==> src/rtl/mipi_csi2_pkt_parser.sv <==
// CSI-2 packet parser: header ECC check, sync-event decode, payload streaming with CRC-16 footer check.
// Latency: every output is registered, 1 clk after the accepting byte edge (or after the we fall).
// Backpressure: none; a byte is consumed whenever we & dvo, and all state holds while dvo is low.
module mipi_csi2_pkt_parser #(
  parameter bit STRIP_SYNC = 1'b1,
  parameter bit CHECK_ECC  = 1'b1
) (
  input  logic        clk,
  input  logic        resetb,
  input  logic        we,
  input  logic        dvo,
  input  logic [7:0]  data,
  output logic        hdr_valid,
  output logic [1:0]  vc,
  output logic [5:0]  dt,
  output logic [15:0] wc,
  output logic        fs,
  output logic        fe,
  output logic        ls,
  output logic        le,
  output logic        pix_valid,
  output logic [7:0]  pix_data,
  output logic        pix_last,
  output logic        ecc_err,
  output logic        crc_err,
  output logic        trunc_err
);

  typedef enum logic [2:0] {
    ST_IDLE,
    ST_HDR,
    ST_PAYLOAD,
    ST_CRC,
    ST_DRAIN
  } state_t;

  state_t      state;
  logic        first_q;     // next accepted byte is the first of the burst
  logic [1:0]  hdr_cnt;     // header bytes captured so far
  logic [7:0]  di_q;
  logic [7:0]  wcl_q;
  logic [7:0]  wcm_q;
  logic [15:0] byte_cnt;    // payload bytes still to come
  logic [15:0] crc_q;
  logic [7:0]  crc_lo_q;
  logic        crc_hi_sel;  // 0: expecting footer LSB, 1: expecting footer MSB

  logic        strip_now;
  logic [23:0] hdr_word;
  logic [5:0]  ecc_calc;
  logic        ecc_bad;
  logic [15:0] wc_rx;
  logic [15:0] crc_next;
  logic [15:0] crc_rx;

  // 6-bit Hamming parity over {WC_MSB, WC_LSB, DI}
  function automatic logic [5:0] hdr_ecc(input logic [23:0] d);
    logic [5:0] p;
    p[0] = d[0] ^ d[1] ^ d[2] ^ d[4] ^ d[5] ^ d[7] ^ d[10] ^ d[11] ^ d[13] ^ d[16]
         ^ d[20] ^ d[21] ^ d[22] ^ d[23];
    p[1] = d[0] ^ d[1] ^ d[3] ^ d[4] ^ d[6] ^ d[8] ^ d[10] ^ d[12] ^ d[14] ^ d[17]
         ^ d[20] ^ d[21] ^ d[22] ^ d[23];
    p[2] = d[0] ^ d[2] ^ d[3] ^ d[5] ^ d[6] ^ d[9] ^ d[11] ^ d[12] ^ d[15] ^ d[18]
         ^ d[20] ^ d[21] ^ d[22];
    p[3] = d[1] ^ d[2] ^ d[3] ^ d[7] ^ d[8] ^ d[9] ^ d[13] ^ d[14] ^ d[15] ^ d[19]
         ^ d[20] ^ d[21] ^ d[23];
    p[4] = d[4] ^ d[5] ^ d[6] ^ d[7] ^ d[8] ^ d[9] ^ d[16] ^ d[17] ^ d[18] ^ d[19]
         ^ d[20] ^ d[22] ^ d[23];
    p[5] = d[10] ^ d[11] ^ d[12] ^ d[13] ^ d[14] ^ d[15] ^ d[16] ^ d[17] ^ d[18] ^ d[19]
         ^ d[21] ^ d[22] ^ d[23];
    return p;
  endfunction

  // Reflected CRC-16-CCITT, one byte per call, data LSB first
  function automatic logic [15:0] crc16_byte(input logic [15:0] c, input logic [7:0] b);
    logic [15:0] r;
    r = c;
    for (int i = 0; i < 8; i++) begin
      if (r[0] ^ b[i]) r = (r >> 1) ^ 16'h8408;
      else             r = r >> 1;
    end
    return r;
  endfunction

  // The leading sync byte is only recognised on the first accepted byte of a burst
  assign strip_now = STRIP_SYNC && ((state == ST_IDLE) || first_q) && (data == 8'hB8);
  assign hdr_word  = {wcm_q, wcl_q, di_q};
  assign ecc_calc  = hdr_ecc(hdr_word);
  assign ecc_bad   = (ecc_calc != data[5:0]);
  assign wc_rx     = {wcm_q, wcl_q};
  assign crc_next  = crc16_byte(crc_q, data);
  assign crc_rx    = {data, crc_lo_q};

  // Packet FSM with registered sync/payload/error outputs
  always_ff @(posedge clk or negedge resetb) begin
    if (!resetb) begin
      state      <= ST_IDLE;
      first_q    <= 1'b0;
      hdr_cnt    <= 2'd0;
      di_q       <= 8'h00;
      wcl_q      <= 8'h00;
      wcm_q      <= 8'h00;
      byte_cnt   <= 16'h0000;
      crc_q      <= 16'h0000;
      crc_lo_q   <= 8'h00;
      crc_hi_sel <= 1'b0;
      hdr_valid  <= 1'b0;
      vc         <= 2'd0;
      dt         <= 6'd0;
      wc         <= 16'h0000;
      fs         <= 1'b0;
      fe         <= 1'b0;
      ls         <= 1'b0;
      le         <= 1'b0;
      pix_valid  <= 1'b0;
      pix_data   <= 8'h00;
      pix_last   <= 1'b0;
      ecc_err    <= 1'b0;
      crc_err    <= 1'b0;
      trunc_err  <= 1'b0;
    end else begin
      hdr_valid <= 1'b0;
      fs        <= 1'b0;
      fe        <= 1'b0;
      ls        <= 1'b0;
      le        <= 1'b0;
      pix_valid <= 1'b0;
      pix_last  <= 1'b0;
      ecc_err   <= 1'b0;
      crc_err   <= 1'b0;
      trunc_err <= 1'b0;

      case (state)
        // Burst start; the very first cycle may already carry a byte
        ST_IDLE: begin
          if (we) begin
            state   <= ST_HDR;
            first_q <= 1'b1;
            hdr_cnt <= 2'd0;
            if (dvo) begin
              first_q <= 1'b0;
              if (!strip_now) begin
                di_q    <= data;
                hdr_cnt <= 2'd1;
              end
            end
          end
        end

        ST_HDR: begin
          if (!we) begin
            trunc_err <= 1'b1;
            state     <= ST_IDLE;
          end else if (dvo) begin
            first_q <= 1'b0;
            if (!strip_now) begin
              case (hdr_cnt)
                2'd0: begin
                  di_q    <= data;
                  hdr_cnt <= 2'd1;
                end
                2'd1: begin
                  wcl_q   <= data;
                  hdr_cnt <= 2'd2;
                end
                2'd2: begin
                  wcm_q   <= data;
                  hdr_cnt <= 2'd3;
                end
                default: begin
                  // ECC byte: ECC[7:6] are reserved and not compared
                  ecc_err <= ecc_bad;
                  if (ecc_bad && CHECK_ECC) begin
                    state <= ST_DRAIN;
                  end else begin
                    hdr_valid <= 1'b1;
                    vc        <= di_q[7:6];
                    dt        <= di_q[5:0];
                    wc        <= wc_rx;
                    if (di_q[5:4] == 2'b00) begin
                      fs    <= (di_q[5:0] == 6'h00);
                      fe    <= (di_q[5:0] == 6'h01);
                      ls    <= (di_q[5:0] == 6'h02);
                      le    <= (di_q[5:0] == 6'h03);
                      state <= ST_DRAIN;
                    end else begin
                      byte_cnt   <= wc_rx;
                      crc_q      <= 16'hFFFF;
                      crc_hi_sel <= 1'b0;
                      state      <= (wc_rx == 16'h0000) ? ST_CRC : ST_PAYLOAD;
                    end
                  end
                end
              endcase
            end
          end
        end

        // Full 16-bit down-counter, so WC = FFFF runs the whole length
        ST_PAYLOAD: begin
          if (!we) begin
            trunc_err <= 1'b1;
            state     <= ST_IDLE;
          end else if (dvo) begin
            pix_valid <= 1'b1;
            pix_data  <= data;
            crc_q     <= crc_next;
            byte_cnt  <= byte_cnt - 16'd1;
            if (byte_cnt == 16'd1) begin
              pix_last   <= 1'b1;
              crc_hi_sel <= 1'b0;
              state      <= ST_CRC;
            end
          end
        end

        // Footer arrives LSB first
        ST_CRC: begin
          if (!we) begin
            trunc_err <= 1'b1;
            state     <= ST_IDLE;
          end else if (dvo) begin
            if (!crc_hi_sel) begin
              crc_lo_q   <= data;
              crc_hi_sel <= 1'b1;
            end else begin
              crc_err <= (crc_rx != crc_q);
              state   <= ST_DRAIN;
            end
          end
        end

        // One packet per burst: everything after it is discarded
        ST_DRAIN: begin
          if (!we) state <= ST_IDLE;
        end

        default: state <= ST_IDLE;
      endcase
    end
  end

endmodule
==> config.mk <==
export PLATFORM = ihp-sg13g2
export DESIGN_NAME = mipi_csi2_pkt_parser
export DESIGN_NICKNAME = d
export VERILOG_FILES = /design/src/rtl/mipi_csi2_pkt_parser.sv
export SDC_FILE = /design/constraint.sdc
export NUM_CORES = 1
export LEC_CHECK = 0
export BUFFER_PORTS_ARGS = -buffer_cell sg13g2_buf_2
export CORE_UTILIZATION = 25
export DETAILED_ROUTE_END_ITERATION = 6
export PLACE_DENSITY_LB_ADDON = 0.3
export SETUP_SLACK_MARGIN = 0.4
export SLEW_MARGIN = 10
export SYNTH_ARGS = -nofsm -noshare
export SYNTH_HDL_FRONTEND = slang
export SYNTH_SLANG_ARGS = --single-unit
==> constraint.sdc <==
create_clock -name clk -period 3 [get_ports clk]
set_input_delay 0.3 -clock clk [delete_from_list [all_inputs] [get_ports clk]]
set_output_delay 0.3 -clock clk [all_outputs]
set_load 0.005 [all_outputs]
# Word level (Yosys, flattened, before mapping)
# Cells that the tools add are included.
[classes] n_eq_ne=37 add_sub_neg=1 mux=127 reduce_logical=23 bitwise_logic=93
[op_table] op="$mux W16" n=24
[op_table] op="$xor A1 B1 Y1" n=81
[op_table] op="$mux W1" n=70
[op_table] op="$pmux W16 S2" n=2
[op_table] op="$mux W8" n=7
[op_table] op="$mux W3" n=14
[op_table] op="$ne A2 B2 Y1 const B" n=16
[op_table] op="$not A2 Y3" n=8
[op_table] op="$ne A3 B3 Y1 const B" n=7
[op_table] op="$reduce_and A9 Y1" n=2
[op_table] op="$eq A16 B1 Y1 const B" n=1
[op_table] op="$logic_not A16 Y1" n=1
[op_table] op="$ne A16 B16 Y1" n=1
[op_table] op="$pmux W8 S2" n=1
[op_table] op="$sub A16 B1 Y16 const B" n=1
[op_table] op="$pmux W3 S5" n=1
[op_table] op="$eq A6 B2 Y1 const B" n=2
[op_table] op="$reduce_and A12 Y1" n=1
[op_table] op="$reduce_and A6 Y1" n=2
[op_table] op="$reduce_and A5 Y1" n=2
[op_table] op="$eq A8 B8 Y1 const B" n=1
[op_table] op="$mux W2" n=4
[op_table] op="$reduce_and A4 Y1" n=2
[op_table] op="$reduce_and A8 Y1" n=1
[op_table] op="22 further kinds" n=29
[totals] elab_cells=305 output_inout_bits=42 regBits=113 input_bits=12

# Depth between registers and ports, before layout
# Gate-level depths: netlist of the first run.
[logic_depth] depth_word=20 depth_mapped=11

# Worst setup path before layout of the first run
# Ideal clock, no wire load.
[synth_path] kind="input-to-reg" start="in data[3]" end="reg dt[0]" cell_stages=11 slack_ns=1.231 n_path_buf=3 setup_time_ns=0.118 arrival_ns=1.651 path_cell_list="buf_8 xor2_1 xnor2_1 xnor2_1 xnor2_1 or3_2 a221oi_1 nand2_2 buf_8 buf_16 mux2_1"
[synth_via] elab_chain_cells=4
[synth_lines] element="start, declared" line_no="12" rtl="input logic [7:0] data,"
[synth_lines] element="$eq A8 B8 Y1" line_no="86" rtl="assign strip_now = STRIP_SYNC && ((state == ST_IDLE) || first_q) && (data == 8'hB8);"
[synth_lines] element="$logic_and A1 B1 Y1" line_no="86"
[synth_lines] element="$not A1 Y1 (no source line)"
[synth_lines] element="$reduce_and A6 Y1 (no source line) (*)"
[synth_lines] element="end signal, assigned" line_no="178" rtl="dt <= di_q[5:0];"
[synth_lines] element="end, declared" line_no="15" rtl="output logic [5:0] dt,"
# Every way passes the cells marked *; elsewhere a longest branch is shown, timed or not.
# A chain may end at the register's enable or synchronous reset.

# Worst setup path after layout of the first run
[layout_path] start="reg di_q[0]" end="reg dt[4]"
[layout_via] elab_chain_cells=16
[layout_lines] element="start, declared" line_no="40" rtl="logic [7:0] di_q;"
[layout_lines] element="start signal, assigned" line_no="143" rtl="di_q <= data;"
[layout_lines] element="start signal, assigned" line_no="159" rtl="di_q <= data;"
[layout_lines] element="$xor A1 B1 Y1" line_no="59, 61"
[layout_lines] element="$xor A1 B1 Y1 (on tied branches) (8 in series)" line_no="59, 61"
[layout_lines] element="$xor A1 B1 Y1 (on tied branches) (4 in series)" line_no="60, 62"
[layout_lines] element="$ne A6 B6 Y1 (*)" line_no="89" rtl="assign ecc_bad = (ecc_calc != data[5:0]);"
[layout_lines] element="$not A1 Y1 (no source line) (*)"
[layout_lines] element="$reduce_and A6 Y1 (no source line) (*)"
# Marked as above.

==> results by stage, run 1 <==
Detailed routing:
- The average vias per placed instance is 6.458.
- The Metal4 wirelength from detailed routing is 267 um.
- The number of DRC violations after detailed routing is 0.
- Detailed routing inserted a total of 4663 vias.
- The total wire length after detailed routing is 24.13 mm.
- The count of nets left with antenna violations after detail routing is 0.
- The length of the first detailed-routing pass in iterations is 4.
- Wire segments on Metal3 add up to 11.58 mm in the final route.
- The Metal2 layer wirelength in the final routing is 12.28 mm.
- For this block, the initial DRC count from the detailed router was 182.
- Dividing the detail-routed wire length by the instance count gives 33.42 um.

Clock network:
- Clock tree synthesis found a total of 113 sinks.
- The maximum number of buffers from clock root to sink is 3.
- The clock tree from TritonCTS is built.
- The total of hold buffers inserted after clock tree synthesis is 0.
- The clock-pin slew on the worst setup and hold paths is 0.02 ns.
- The H-tree generated during clock tree synthesis spans 5 levels.
- The clock latency on the worst-skew pair is 0.37 ns.
- After clock tree synthesis, the repair step resized 0 gates.
- The number of setup buffers added after CTS is 0.
- The buffer cell driving the clock tree root is sg13g2_buf_8.
- Buffers inserted during clock tree synthesis total 49.

Worst setup path:
- The worst register-to-register path begins at di_q[0]$_DFFE_PN0P_.
- The class of the most critical setup path is flop to flop.
- The critical path data arrival time is 2.39 ns.
- STA classifies the critical path startpoint as a flop.
- The sort of element at the end of the critical path is a flop.
- The capture instance of the worst register-to-register path is dt[4]$_DFFE_PN0P_.
- The maximum net fanout on the critical path is 8.
- In this run the register-to-register setup slack is 0.86 ns.
- The worst register-to-register path has a depth of 9.
- STA puts the critical path data required time at 3.25 ns.

Hold path:
- The worst hold path class is input pin to async pin.

Final layout:
- The number of antenna cells inserted is 0.
- Cells with a size suffix above 1 make up 14.96% of the layout.
- Once layout is done, the placed cells without fillers occupy 13030 um2.
- The layout overhead on the synthesized area is 15.80%.
- The count of cells in the finished layout, fillers not included, comes to 722.
- The layout net count is 721.

Floorplan:
- Tap insertion was completed with 0 tapcells.
- The total I/O pin count is 54.
- The height of the die is 247.2 um.
- The floorplan has 55 rows.
- The core region area is 44010 um2.
- The initial utilization of the core area, before any placement, comes to 25.57%.
- The width of the chip is 247.2 um.
- The die covers 61090 um2.

STA:
- In the final timing run, aggregate negative setup slack is 0 ns.
- The number of max-fanout violations in the final report is 1.
- The final-report hold violation count was 0.
- The total count of max-transition violations in the final report was 0.
- Based on the critical path, the design can be clocked at up to 0.4681 GHz.
- Setup repair after global routing left no endpoint under its margin.
- The worst-margin pin slew is 0.6959 ns.
- The worst pin sits at a relative slew slack of 72.25%.
- Dividing the final minimum period by the clock period gives 71.21%.
- The smallest clock period supported by the final layout is computed as 2.136 ns.
- The minimum hold slack is 0.1230 ns.
- The setup violation total in the final timing report is 0.
- The final worst clock skew is 0.003814 ns.

Pwr:
- After layout, the design draws a total of 7.393 mW.
- The total net switching power is 2.053 mW.
- The clock network is responsible for 30.1% of the overall power.
- For this design the ratio of total power to cell area is 567.3 nW/um2.
- In this run switching power makes up 27.77% of total power.
- The internal portion of the total power is 5.338 mW.
- The sequential power share is 42.1%.
- The static leakage power is 2017 nW.
- The worst-case IR drop observed on VDD is 9.076 mV.
- Combinational cells account for 27.7% of the total power.

GRT:
- For this run, the total global-route usage over all layers was measured as 5.368%.
- The initial antenna violation count is 0.
- The first global-routing pass estimated 36.89 mm of wire.
- Entering global routing, the biggest net connects 17 pins.
- Summed over all layers, the global routing overflow is 0.
- The number of global-route vias before repair was 4972.

Logic synthesis:
- Of all cell types, the one taking the most synthesized area is sg13g2_dfrbpq_1.
- The netlist area before placement is 11250 um2.
- The post-synthesis register bit count is 113.
- Synthesis produced 605 cells.
- For this run, the number of Yosys warnings is 1.
- After synthesis, the cell types taking the most area are sg13g2_dfrbpq_1 (49%), sg13g2_xnor2_1 (10%), sg13g2_mux2_1 (9.8%), sg13g2_nor2_1 (2.5%), sg13g2_o21ai_1 (2.3%).
- The number of nets produced by synthesis is 617.
- The number of different library cells used by synthesis comes to 34.
- The mean post-synth cell area is 18.60 um2.
- Of the post-synthesis cell area, the dominant cell type holds 49.20%.
- Sequential cells were found to cover 49.20% of the synthesized design area.

Outcome:
- The run finished, with violations left.
- The checks that failed: fanout limit.

Placement:
- The detailed placement HPWL is 17.90 mm.
- The post-detailed-placement cell area is 11450 um2.
- Counting tap cells, the placed design contains a total of 658 instances.
- The placer's final routability congestion estimate is 0.4841.
- In this run the tool buffered the top-level ports with 53 buffer cells.

Flow run:
- Across the run, the number of max-cap violations was 0.
-- layout make-up --
cell class / count / area [um2]
fill: 2912 / 30980
sequential: 113 / 5536
multi-input combinational: 410 / 4888
clock buffer: 49 / 1504
timing repair buffer: 105 / 858.2
inverter: 30 / 163.3
clock inverter: 15 / 81.65
-- layer usage --
layer   vias up  GRT usage (%)  share of wire [%]
Metal1     2381              -                  -
Metal2     2220          12.38                 51
Metal3       62          9.359                 48
Metal4        0              0                1.1
Metal5        -              0                  0
-- cells by family after synthesis --
group / synth area share [%]
mux: 10.01
compound gates: 9.055
buf+inv: 7.369
xor+xnor: 11.87
simple gates: 12.50
flops: 49.20
-- cell usage after synthesis (all sizes together) --
| master | instances |
|---|---|
| a22oi | 22 |
| a21o | 8 |
| nand3b | 1 |
| or3 | 3 |
| inv | 30 |
| nand3 | 11 |
| nand2b | 5 |
| and2 | 16 |
| xnor2 | 78 |
| mux2 | 62 |
| nor3 | 21 |
| nor2 | 39 |
| and3 | 1 |
| nor2b | 3 |
| o21ai | 28 |
| nand2 | 28 |
| nand4 | 10 |
| dfrbpq | 113 |
| and4 | 2 |
| xor2 | 14 |
| a221oi | 13 |
| buf | 52 |
| nor4 | 12 |
| a21oi | 26 |
| or2 | 7 |
-- power by group through the flow --
stage               Sequential, mW  Clock [mW]  Combinational, mW
finish                        3.12        2.23               2.05
global placement              3.13           0               2.04
detailed placement            3.13           0               2.03
global route                  3.17        2.34               2.27
CTS                           3.12        2.25               2.05
floorplan                     2.94           0               1.79
-- cells in the final DEF (no fill, tap or decap), drive strengths merged, types with 2 or more instances in the layout --
cell type	n
a22oi	22
o21ai	28
a221oi	13
inv	45
nor2	39
a21oi	26
nor3	21
xor2	14
or2	7
a21o	8
xnor2	78
dfrbpq	113
nor2b	3
and4	2
nand2	28
and2	16
buf	154
nor4	12
nand3	11
nand4	10
nand2b	5
mux2	62
or3	3
-- critical path: stages, from the launching register on --
cell and delay (ns):
sg13g2_dfrbpq_1 0.29, sg13g2_xnor2_1 0.14, sg13g2_xnor2_1 0.12, sg13g2_xnor2_1 0.17, sg13g2_xnor2_1 0.12, sg13g2_or3_2 0.18, sg13g2_a221oi_1 0.33, sg13g2_nand2_2 0.25
sg13g2_buf_1 0.24, sg13g2_mux2_1 0.18
-- per-stage QoR --
stage	utilization (%)	setup WS [ns]
2_1_floorplan	-	1.231
3_3_place_gp	26.01	0.8538
3_5_place_dp	26.01	0.8342
4_1_cts	29.61	0.8263
5_1_grt	29.61	0.6470
6_report	29.61	0.8638
-- worst max-delay path by stage --
stage	from	end	slack, ns	depth (start not counted)
after detailed placement	data[3]	dt[1]$_DFFE_PN0P_	0.83	10
after global placement	data[3]	dt[0]$_DFFE_PN0P_	0.85	10
after CTS	di_q[0]$_DFFE_PN0P_	dt[4]$_DFFE_PN0P_	0.83	9
after floorplan	data[3]	dt[0]$_DFFE_PN0P_	1.23	11
final	di_q[0]$_DFFE_PN0P_	dt[4]$_DFFE_PN0P_	0.86	9
after global routing	di_q[0]$_DFFE_PN0P_	dt[0]$_DFFE_PN0P_	0.65	9
-- sequential cells by signal (all words and copies together) (netlist names), 2 cells and up --
| name | count |
|---|---|
| wc | 16 |
| state | 3 |
| di_q | 8 |
| byte_cnt | 16 |
| wcl_q | 8 |
| crc_q | 16 |
| pix_data | 8 |
| crc_lo_q | 8 |
| hdr_cnt | 2 |
| wcm_q | 8 |
| vc | 2 |
| dt | 6 |
Power figures use the tool's default switching activity.
==> run 2, diff against run 1 <==
==> constraint.sdc (replaced) <==
create_clock -name clk -period 2.1 [get_ports clk]
set_input_delay 0.21 -clock clk [delete_from_list [all_inputs] [get_ports clk]]
set_output_delay 0.21 -clock clk [all_outputs]
set_load 0.005 [all_outputs]
==> results by stage, run 2 (synthesized netlist as in run 1, its figures left out) <==
Outcome:
- The run finished, with violations left.
- The checks that failed: fanout limit.

Floorplan:
- The core region area came to 44010 um2 (unchanged).
- The total I/O pin count is 54 (unchanged).
- The height of the die is 247.2 um (unchanged).
- The width of the chip is 247.2 um (unchanged).
- The die outline area is 61090 um2 (unchanged).
- The well-tap cell count was 0 (unchanged).
- The starting density of the core is 25.57% (unchanged).
- The number of placement rows was 55 (unchanged).

Final layout:
- The final non-filler cell area is 13800 um2 (+5.9%).
- The commonest non-fill, non-tap cell in the layout is sg13g2_dfrbpq_1.
- The share of post-route cells with drive strength above 1 is 19.74% (+4.8 points).
- The number of antenna cells inserted came to 0 (unchanged).
- The final cell count without fillers was 775 (+7.3%).
- The largest registers in the layout are byte_cnt (16), crc_q (16), wc (16).
- Leaving out fill and tap cells, the most frequent cells in the layout are sg13g2_dfrbpq_1 (101), sg13g2_xnor2_1 (78), sg13g2_buf_1 (78).
- The layout net count is 774 (+7.4%).
- The area growth from synthesis to layout is 22.61%.

Detailed routing:
- The number of DRC violations after detailed routing is 0 (unchanged).
- The Metal4 wirelength from detailed routing is 558 um (+110%).
- The length of the first detailed-routing pass in iterations is 4 (unchanged).
- The number of design-rule violations left by the first detailed-router iteration came to 275 (+51%).
- The average vias per placed instance is 6.195 (-4.1%).
- The routed wire length on Metal3 came to 12.12 mm (+4.7%).
- The average wire per standard cell was 32.10 um (-4.0%).
- The via total after detailed routing is 4801 (+3.0%).
- The count of nets left with antenna violations after detail routing came to 0 (unchanged).
- The Metal2 layer wirelength in the final routing was 12.20 mm (-0.69%).
- The total wire length after detailed routing was 24.88 mm (+3.1%).

Pwr:
- The static leakage power is 1984 nW (-1.6%).
- The total net switching power is 3.049 mW (+49%).
- The maximum resistive drop on vdd is 23.44 mV (+160%).
- The share of power burned in the clock network came to 29.2% (-0.9 points).
- The ratio of total power to cell area is 787.8 nW/um2 (+39%).
- The switching power share of the total came to 28.06% (+0.29 points).
- The internal power contribution came to 7.818 mW (+46%).
- The sequential power share is 40.4% (-1.7 points).
- The portion of total power attributed to combinational logic was 30.4% (+2.7 points).

Placement:
- The count of placed standard cells including taps is 685 (+4.1%).
- The number of port buffers is 53 (unchanged).
- The post-detailed-placement cell area is 11700 um2 (+2.2%).
- The detailed placement HPWL came to 18.57 mm (+3.7%).
- The placer's final routability congestion estimate is 0.4723 (-2.4%).

STA:
- The setup total negative slack is 0 ns (unchanged).
- The setup violation total in the final timing report is 0 (unchanged).
- The worst-margin pin slew was 0.3459 ns (-0.3500 ns).
- The final period utilization was 84.93% (+14 points).
- The time the worst path needs with I/O delays and setup is 1.784 ns (-0.3526 ns).
- The number of max-fanout violations in the final report is 1 (unchanged).
- The final-report hold violation count was 0 (unchanged).
- The maximum clock frequency is 0.5607 GHz (+20%).
- The total count of max-transition violations in the final report is 0 (unchanged).
- The final worst clock skew was 0.006741 ns (+0.002927 ns).
- The relative slew slack is 86.21% (+14 points).
- The minimum hold slack is 0.04945 ns (-0.07357 ns).
- Setup repair after global routing could not meet its margin everywhere.

Clock network:
- The maximum number of buffers from clock root to sink came to 3 (unchanged).
- The clock latency on the worst-skew pair came to 0.37 ns (about the same).
- TritonCTS built the clock tree.
- The total number of clock tree sinks is 113 (unchanged).
- The number of buffers inserted during clock tree synthesis is 49 (unchanged).
- The clock-pin slew on the worst setup and hold paths is 0.02 ns (about the same).
- The total of hold buffers inserted after clock tree synthesis came to 0 (unchanged).
- The buffer cell driving the clock tree root is sg13g2_buf_8.
- The total number of H-tree levels is 5 (unchanged).

Worst setup path:
- STA classifies the critical path endpoint as a flop.
- The startpoint type of the worst setup path is a flop.
- The class of the most critical setup path is flop to flop.
- The maximum net fanout on the critical path came to 4 (-4).
- The data required time of the worst path was 2.35 ns (-0.90 ns).
- The critical path data arrival time is 2.03 ns (-0.36 ns).

GRT:
- The initial antenna violation count came to 0 (unchanged).
- The number of global-route vias before repair is 5057 (+1.7%).
- The pin count of the biggest net entering global routing came to 17 (unchanged).
- The overall overflow remaining after global route is 0 (unchanged).
- The global-route usage over all layers is 5.512% (+0.14 points).
- The global-route wire length before repair is 37.57 mm (+1.8%).

Hold path:
- The path class of the tightest hold or removal check is input pin to flop.

Flow run:
- The number of maximum-capacitance violations is 0 (unchanged).
[run 2: cell count changes in the layout (fill, tap and decap cells not counted), moves of 3 or more]
| cell | delta |
|---|---|
| sg13g2_buf_4 | +5 |
| sg13g2_buf_8 | +9 |
| sg13g2_buf_16 | +3 |
| sg13g2_dfrbpq_1 | -12 |
| sg13g2_dfrbpq_2 | +12 |
| sg13g2_nor4_2 | +3 |
| sg13g2_nor4_1 | -3 |
| sg13g2_buf_1 | +26 |
| sg13g2_buf_2 | +10 |
[run 2: through the flow]
stage               worst slack, ns  power, mW  util (%)
floorplan                    0.4072      6.751         -
finish                       0.3165      10.87     31.35
global placement            0.04993      7.515     26.58
CTS                          0.3685      10.80     30.68
detailed placement          0.02309      7.491     26.58
global route                 0.2456      11.42     31.35
[run 2: cell type report]
| type | instances | area (um2) |
|---|---|---|
| Clock buffer | 49 | 1504 |
| Clock inverter | 15 | 81.65 |
| Fill cell | 2871 | 30210 |
| Inverter | 30 | 163.3 |
| Multi-Input combinational cell | 410 | 4932 |
| Sequential cell | 113 | 5558 |
| Timing Repair Buffer | 158 | 1559 |
[run 2: power by group through the flow]
stage	sequential, mW	clock (mW)	combinational (mW)
final	4.39	3.17	3.30
after global routing	4.47	3.32	3.62
after CTS	4.40	3.19	3.22
after detailed placement	4.42	0	3.07
after global placement	4.43	0	3.09
after floorplan	4.20	0	2.55
[run 2: worst max-delay path, stage by stage (launching register included)]
cell and delay, ns:
sg13g2_dfrbpq_2 0.21, sg13g2_xnor2_1 0.10, sg13g2_buf_2 0.10, sg13g2_xnor2_1 0.10, sg13g2_xnor2_1 0.11, sg13g2_xnor2_1 0.12, sg13g2_or3_2 0.20, sg13g2_a221oi_1 0.17
sg13g2_buf_2 0.13, sg13g2_nand2_2 0.09, sg13g2_buf_8 0.13, sg13g2_buf_8 0.08, sg13g2_mux2_1 0.12
[run 2: per-layer routing]
metal	share of wire, %	track usage, %	vias up
Metal5	0	0	-
Metal4	2.2	0.02136	0
Metal3	49	9.565	59
Metal2	49	12.75	2249
Metal1	-	-	2493
[run 2: worst paths after layout]
kind,start,to,slack (ns),depth (start not counted)
setup reg to reg,wcm_q[7]$_DFFE_PN0P_,wc[11]$_DFFE_PN0P_,0.32,12
hold reg to reg,first_q$_DFFE_PN0P_,first_q$_DFFE_PN0P_,0.30,2
hold / removal,we,trunc_err$_DFF_PN0_,0.05,2
setup / recovery,wcm_q[7]$_DFFE_PN0P_,wc[11]$_DFFE_PN0P_,0.32,12
min in group asynchronous,resetb,byte_cnt[3]$_DFFE_PN0P_,0.13,1
max in group asynchronous,resetb,fe$_DFF_PN0_,1.36,4
[run 2: repair_timing]
action | CTS | global route
pin swaps | 17 | 8
endpoints found under the hold margin | 0 | 0
gates resized for setup | 19 | 24
setup buffers | 18 | 8
setup endpoints to repair | 82 | 68
==> run 3, diff against run 2 <==
==> constraint.sdc (replaced) <==
create_clock -name clk -period 1.78 [get_ports clk]
set_input_delay 0.178 -clock clk [delete_from_list [all_inputs] [get_ports clk]]
set_output_delay 0.178 -clock clk [all_outputs]
set_load 0.005 [all_outputs]
==> results by stage, run 3 (synthesized netlist as in run 1, its figures left out) <==
Worst setup path:
- The depth of the most critical reg-to-reg path came to 12 (unchanged).
- In this run the critical register-to-register path is captured at byte_cnt[15]$_DFFE_PN0P_.
- The slack of the worst reg-to-reg path is 0.02 ns (-0.29 ns).
- The critical path data arrival time came to 2.01 ns (-0.02 ns).
- The setup path with the least slack is of type flop to flop.
- The sort of element at the end of the critical path is a flop.
- The data required time of the worst path is 2.03 ns (-0.32 ns).
- The maximum net fanout on the critical path came to 4 (unchanged).
- The start point of the critical path is wcl_q[0]$_DFFE_PN0P_.
- The startpoint identified for the worst register-to-register timing path is wcl_q[0]$_DFFE_PN0P_.
- The startpoint type of the worst setup path is a flop.

Pwr:
- The sequential power share is 39.2% (-1.2 points).
- The internal power contribution came to 9.352 mW (+20%).
- The overall power came to 13.00 mW (+20%).
- The share of power burned in the clock network is 28.9% (-0.3 points).
- The maximum resistive drop on vdd is 26.31 mV (+12%).
- The static leakage power is 1966 nW (-0.91%).
- The switching power share of the total is 28.06% (about the same).
- The portion of total power attributed to combinational logic is 31.9% (+1.5 points).
- The total net switching power is 3.648 mW (+20%).
- The ratio of total power to cell area is 918.7 nW/um2 (+17%).

Hold path:
- The worst hold path class is input pin to flop.
- The endpoint of the worst hold-timing path is first_q$_DFFE_PN0P_.
- The number of cells traversed by the worst hold path is 2 (unchanged).
- The source of the worst hold timing path is dvo.

STA:
- The total count of max-transition violations in the final report is 0 (unchanged).
- The time the worst path needs with I/O delays and setup is 1.755 ns (-0.02820 ns).
- The final-report hold violation count is 0 (unchanged).
- The relative slew slack is 88.04% (+1.8 points).
- The worst-margin pin slew is 0.2998 ns (-0.04610 ns).
- Setup repair after global routing could not meet its margin everywhere.
- The minimum hold slack is 0.02204 ns (-0.02741 ns).
- The final worst clock skew came to 0.005451 ns (-0.001290 ns).
- The number of max-fanout violations in the final report is 1 (unchanged).
- The maximum clock frequency was 0.5697 GHz (+1.6%).
- The final period utilization is 98.61% (+14 points).
- The setup violation total in the final timing report is 0 (unchanged).

Floorplan:
- The starting density of the core is 25.57% (unchanged).
- The core region area came to 44010 um2 (unchanged).
- The well-tap cell count is 0 (unchanged).
- The number of placement rows is 55 (unchanged).
- The width of the chip is 247.2 um (unchanged).
- The height of the die is 247.2 um (unchanged).
- The total I/O pin count is 54 (unchanged).
- The die outline area is 61090 um2 (unchanged).

GRT:
- The initial antenna violation count is 0 (unchanged).
- The pin count of the biggest net entering global routing is 17 (unchanged).
- The global-route usage over all layers came to 5.606% (+0.094 points).
- The number of global-route vias before repair is 5356 (+5.9%).
- The global-route wire length before repair came to 38.48 mm (+2.4%).
- The overall overflow remaining after global route is 0 (unchanged).

Placement:
- The count of placed standard cells including taps came to 730 (+6.6%).
- The placer's final routability congestion estimate is 0.4725 (about the same).
- The detailed placement HPWL is 18.99 mm (+2.2%).
- The number of port buffers is 53 (unchanged).

Clock network:
- The buffer cell driving the clock tree root is sg13g2_buf_8.
- The maximum number of buffers from clock root to sink was 3 (unchanged).
- The clock tree from TritonCTS is built.
- The number of buffers inserted during clock tree synthesis is 49 (unchanged).
- The clock latency on the worst-skew pair was 0.37 ns (about the same).
- The total number of clock tree sinks is 113 (unchanged).
- The clock-pin slew on the worst setup and hold paths is 0.02 ns (about the same).
- The total number of H-tree levels is 5 (unchanged).

Detailed routing:
- The length of the first detailed-routing pass in iterations is 4 (unchanged).
- The via total after detailed routing was 4884 (+1.7%).
- The total wire length after detailed routing is 24.93 mm (+0.21%).
- The number of design-rule violations left by the first detailed-router iteration came to 209 (-24%).
- The average wire per standard cell was 30.93 um (-3.6%).
- The number of DRC violations after detailed routing is 0 (unchanged).
- The count of nets left with antenna violations after detail routing is 0 (unchanged).
- The average vias per placed instance was 6.060 (-2.2%).

Final layout:
- The top cell types in the final layout, fill and taps aside, are sg13g2_dfrbpq_1 (104), sg13g2_buf_1 (100), sg13g2_xnor2_1 (78).
- The largest registers in the layout are byte_cnt (16), crc_q (16), wc (16).
- The layout overhead on the synthesized area is 25.77%.
- The layout net count is 805 (+4.0%).
- The share of post-route cells with drive strength above 1 is 20.35% (+0.61 points).
- The final cell count without fillers is 806 (+4.0%).
- The number of antenna cells inserted came to 0 (unchanged).
- The commonest non-fill, non-tap cell in the layout is sg13g2_dfrbpq_1.

Flow run:
- The number of maximum-capacitance violations is 0 (unchanged).

Outcome:
- The checks that failed: fanout limit.
- The flow ran to the end, but the final reports show violations.
-- run 3: cell count changes in the layout (fill, tap and decap cells not counted), moves of 2 or more --
cell and change:
sg13g2_buf_1 +22, sg13g2_buf_2 +6, sg13g2_buf_4 -3, sg13g2_buf_8 +4, sg13g2_dfrbpq_1 +3, sg13g2_dfrbpq_2 -3, sg13g2_nor2_1 -2, sg13g2_nor2_2 +2
-- run 3: what timing repair did --
| item | in CTS | in global routing |
|---|---|---|
| gates resized for setup | 27 | 10 |
| hold buffers | 1 | 0 |
| pin swaps | 17 | 16 |
| endpoints found under the hold margin | 1 | 0 |
| setup buffers | 7 | 4 |
| endpoints found under the setup margin | 82 | 99 |
-- run 3: worst max-delay path by stage --
stage | end | slack (ns) | cells past startpoint
4_1_cts | state[2]$_DFFE_PN0P_ | 0.002 | 11
3_3_place_gp | wc[9]$_DFFE_PN0P_ | -0.03 | 10
2_1_floorplan | dt[0]$_DFFE_PN0P_ | 0.11 | 11
6_report | byte_cnt[15]$_DFFE_PN0P_ | 0.02 | 12
5_1_grt | state[0]$_DFFE_PN0P_ | -0.10 | 11
3_5_place_dp | crc_q[2]$_DFFE_PN0P_ | -0.05 | 11
-- run 3: final cells by class --
| class | count | area, um2 |
|---|---|---|
| clock inverter | 15 | 81.65 |
| sequential | 113 | 5552 |
| fill | 2861 | 29860 |
| multi-input combinational | 410 | 4964 |
| clock buffer | 49 | 1504 |
| inverter | 30 | 165.1 |
| timing repair buffer | 189 | 1885 |
-- run 3: power by group through the flow --
stage               clock, mW  sequential, mW  combinational [mW]
finish                   3.76            5.09                4.15
global route             3.94            5.18                4.58
CTS                      3.79            5.09                4.15
detailed placement          0            5.10                4.05
global placement            0            5.10                4.05
floorplan                   0            4.96                3.04
-- run 3: critical path, stage by stage, from the launching register on --
cell and delay, ns:
sg13g2_dfrbpq_2 0.19, sg13g2_buf_8 0.08, sg13g2_xnor2_1 0.10, sg13g2_xnor2_1 0.12, sg13g2_xnor2_1 0.12, sg13g2_xnor2_1 0.12, sg13g2_or3_2 0.19, sg13g2_a221oi_1 0.23
sg13g2_buf_2 0.17, sg13g2_buf_8 0.08, sg13g2_buf_2 0.08, sg13g2_a21o_1 0.10, sg13g2_a21o_1 0.06
-- run 3: per-stage QoR --
stage                     setup WS (ns)  cell area (um2)  setup TNS [ns]  utilization (%)
after floorplan                  0.1118            11350               0                -
after global placement         -0.02630            12210         -0.4678            27.74
after detailed placement       -0.04657            12210          -1.168            27.74
after CTS                      0.002037            14070               0            31.98
after global routing            -0.1002            14150          -1.673            32.16
final                           0.02467            14150               0            32.16
-- run 3: per-layer routing --
layer	vias up	GRT usage [%]	share of wire [%]	routed length (um)
Metal5	-	0	0	0
Metal4	0	0.3274	2.0	500
Metal3	59	9.915	48	11990
Metal2	2258	12.42	50	12440
Metal1	2567	-	-	-
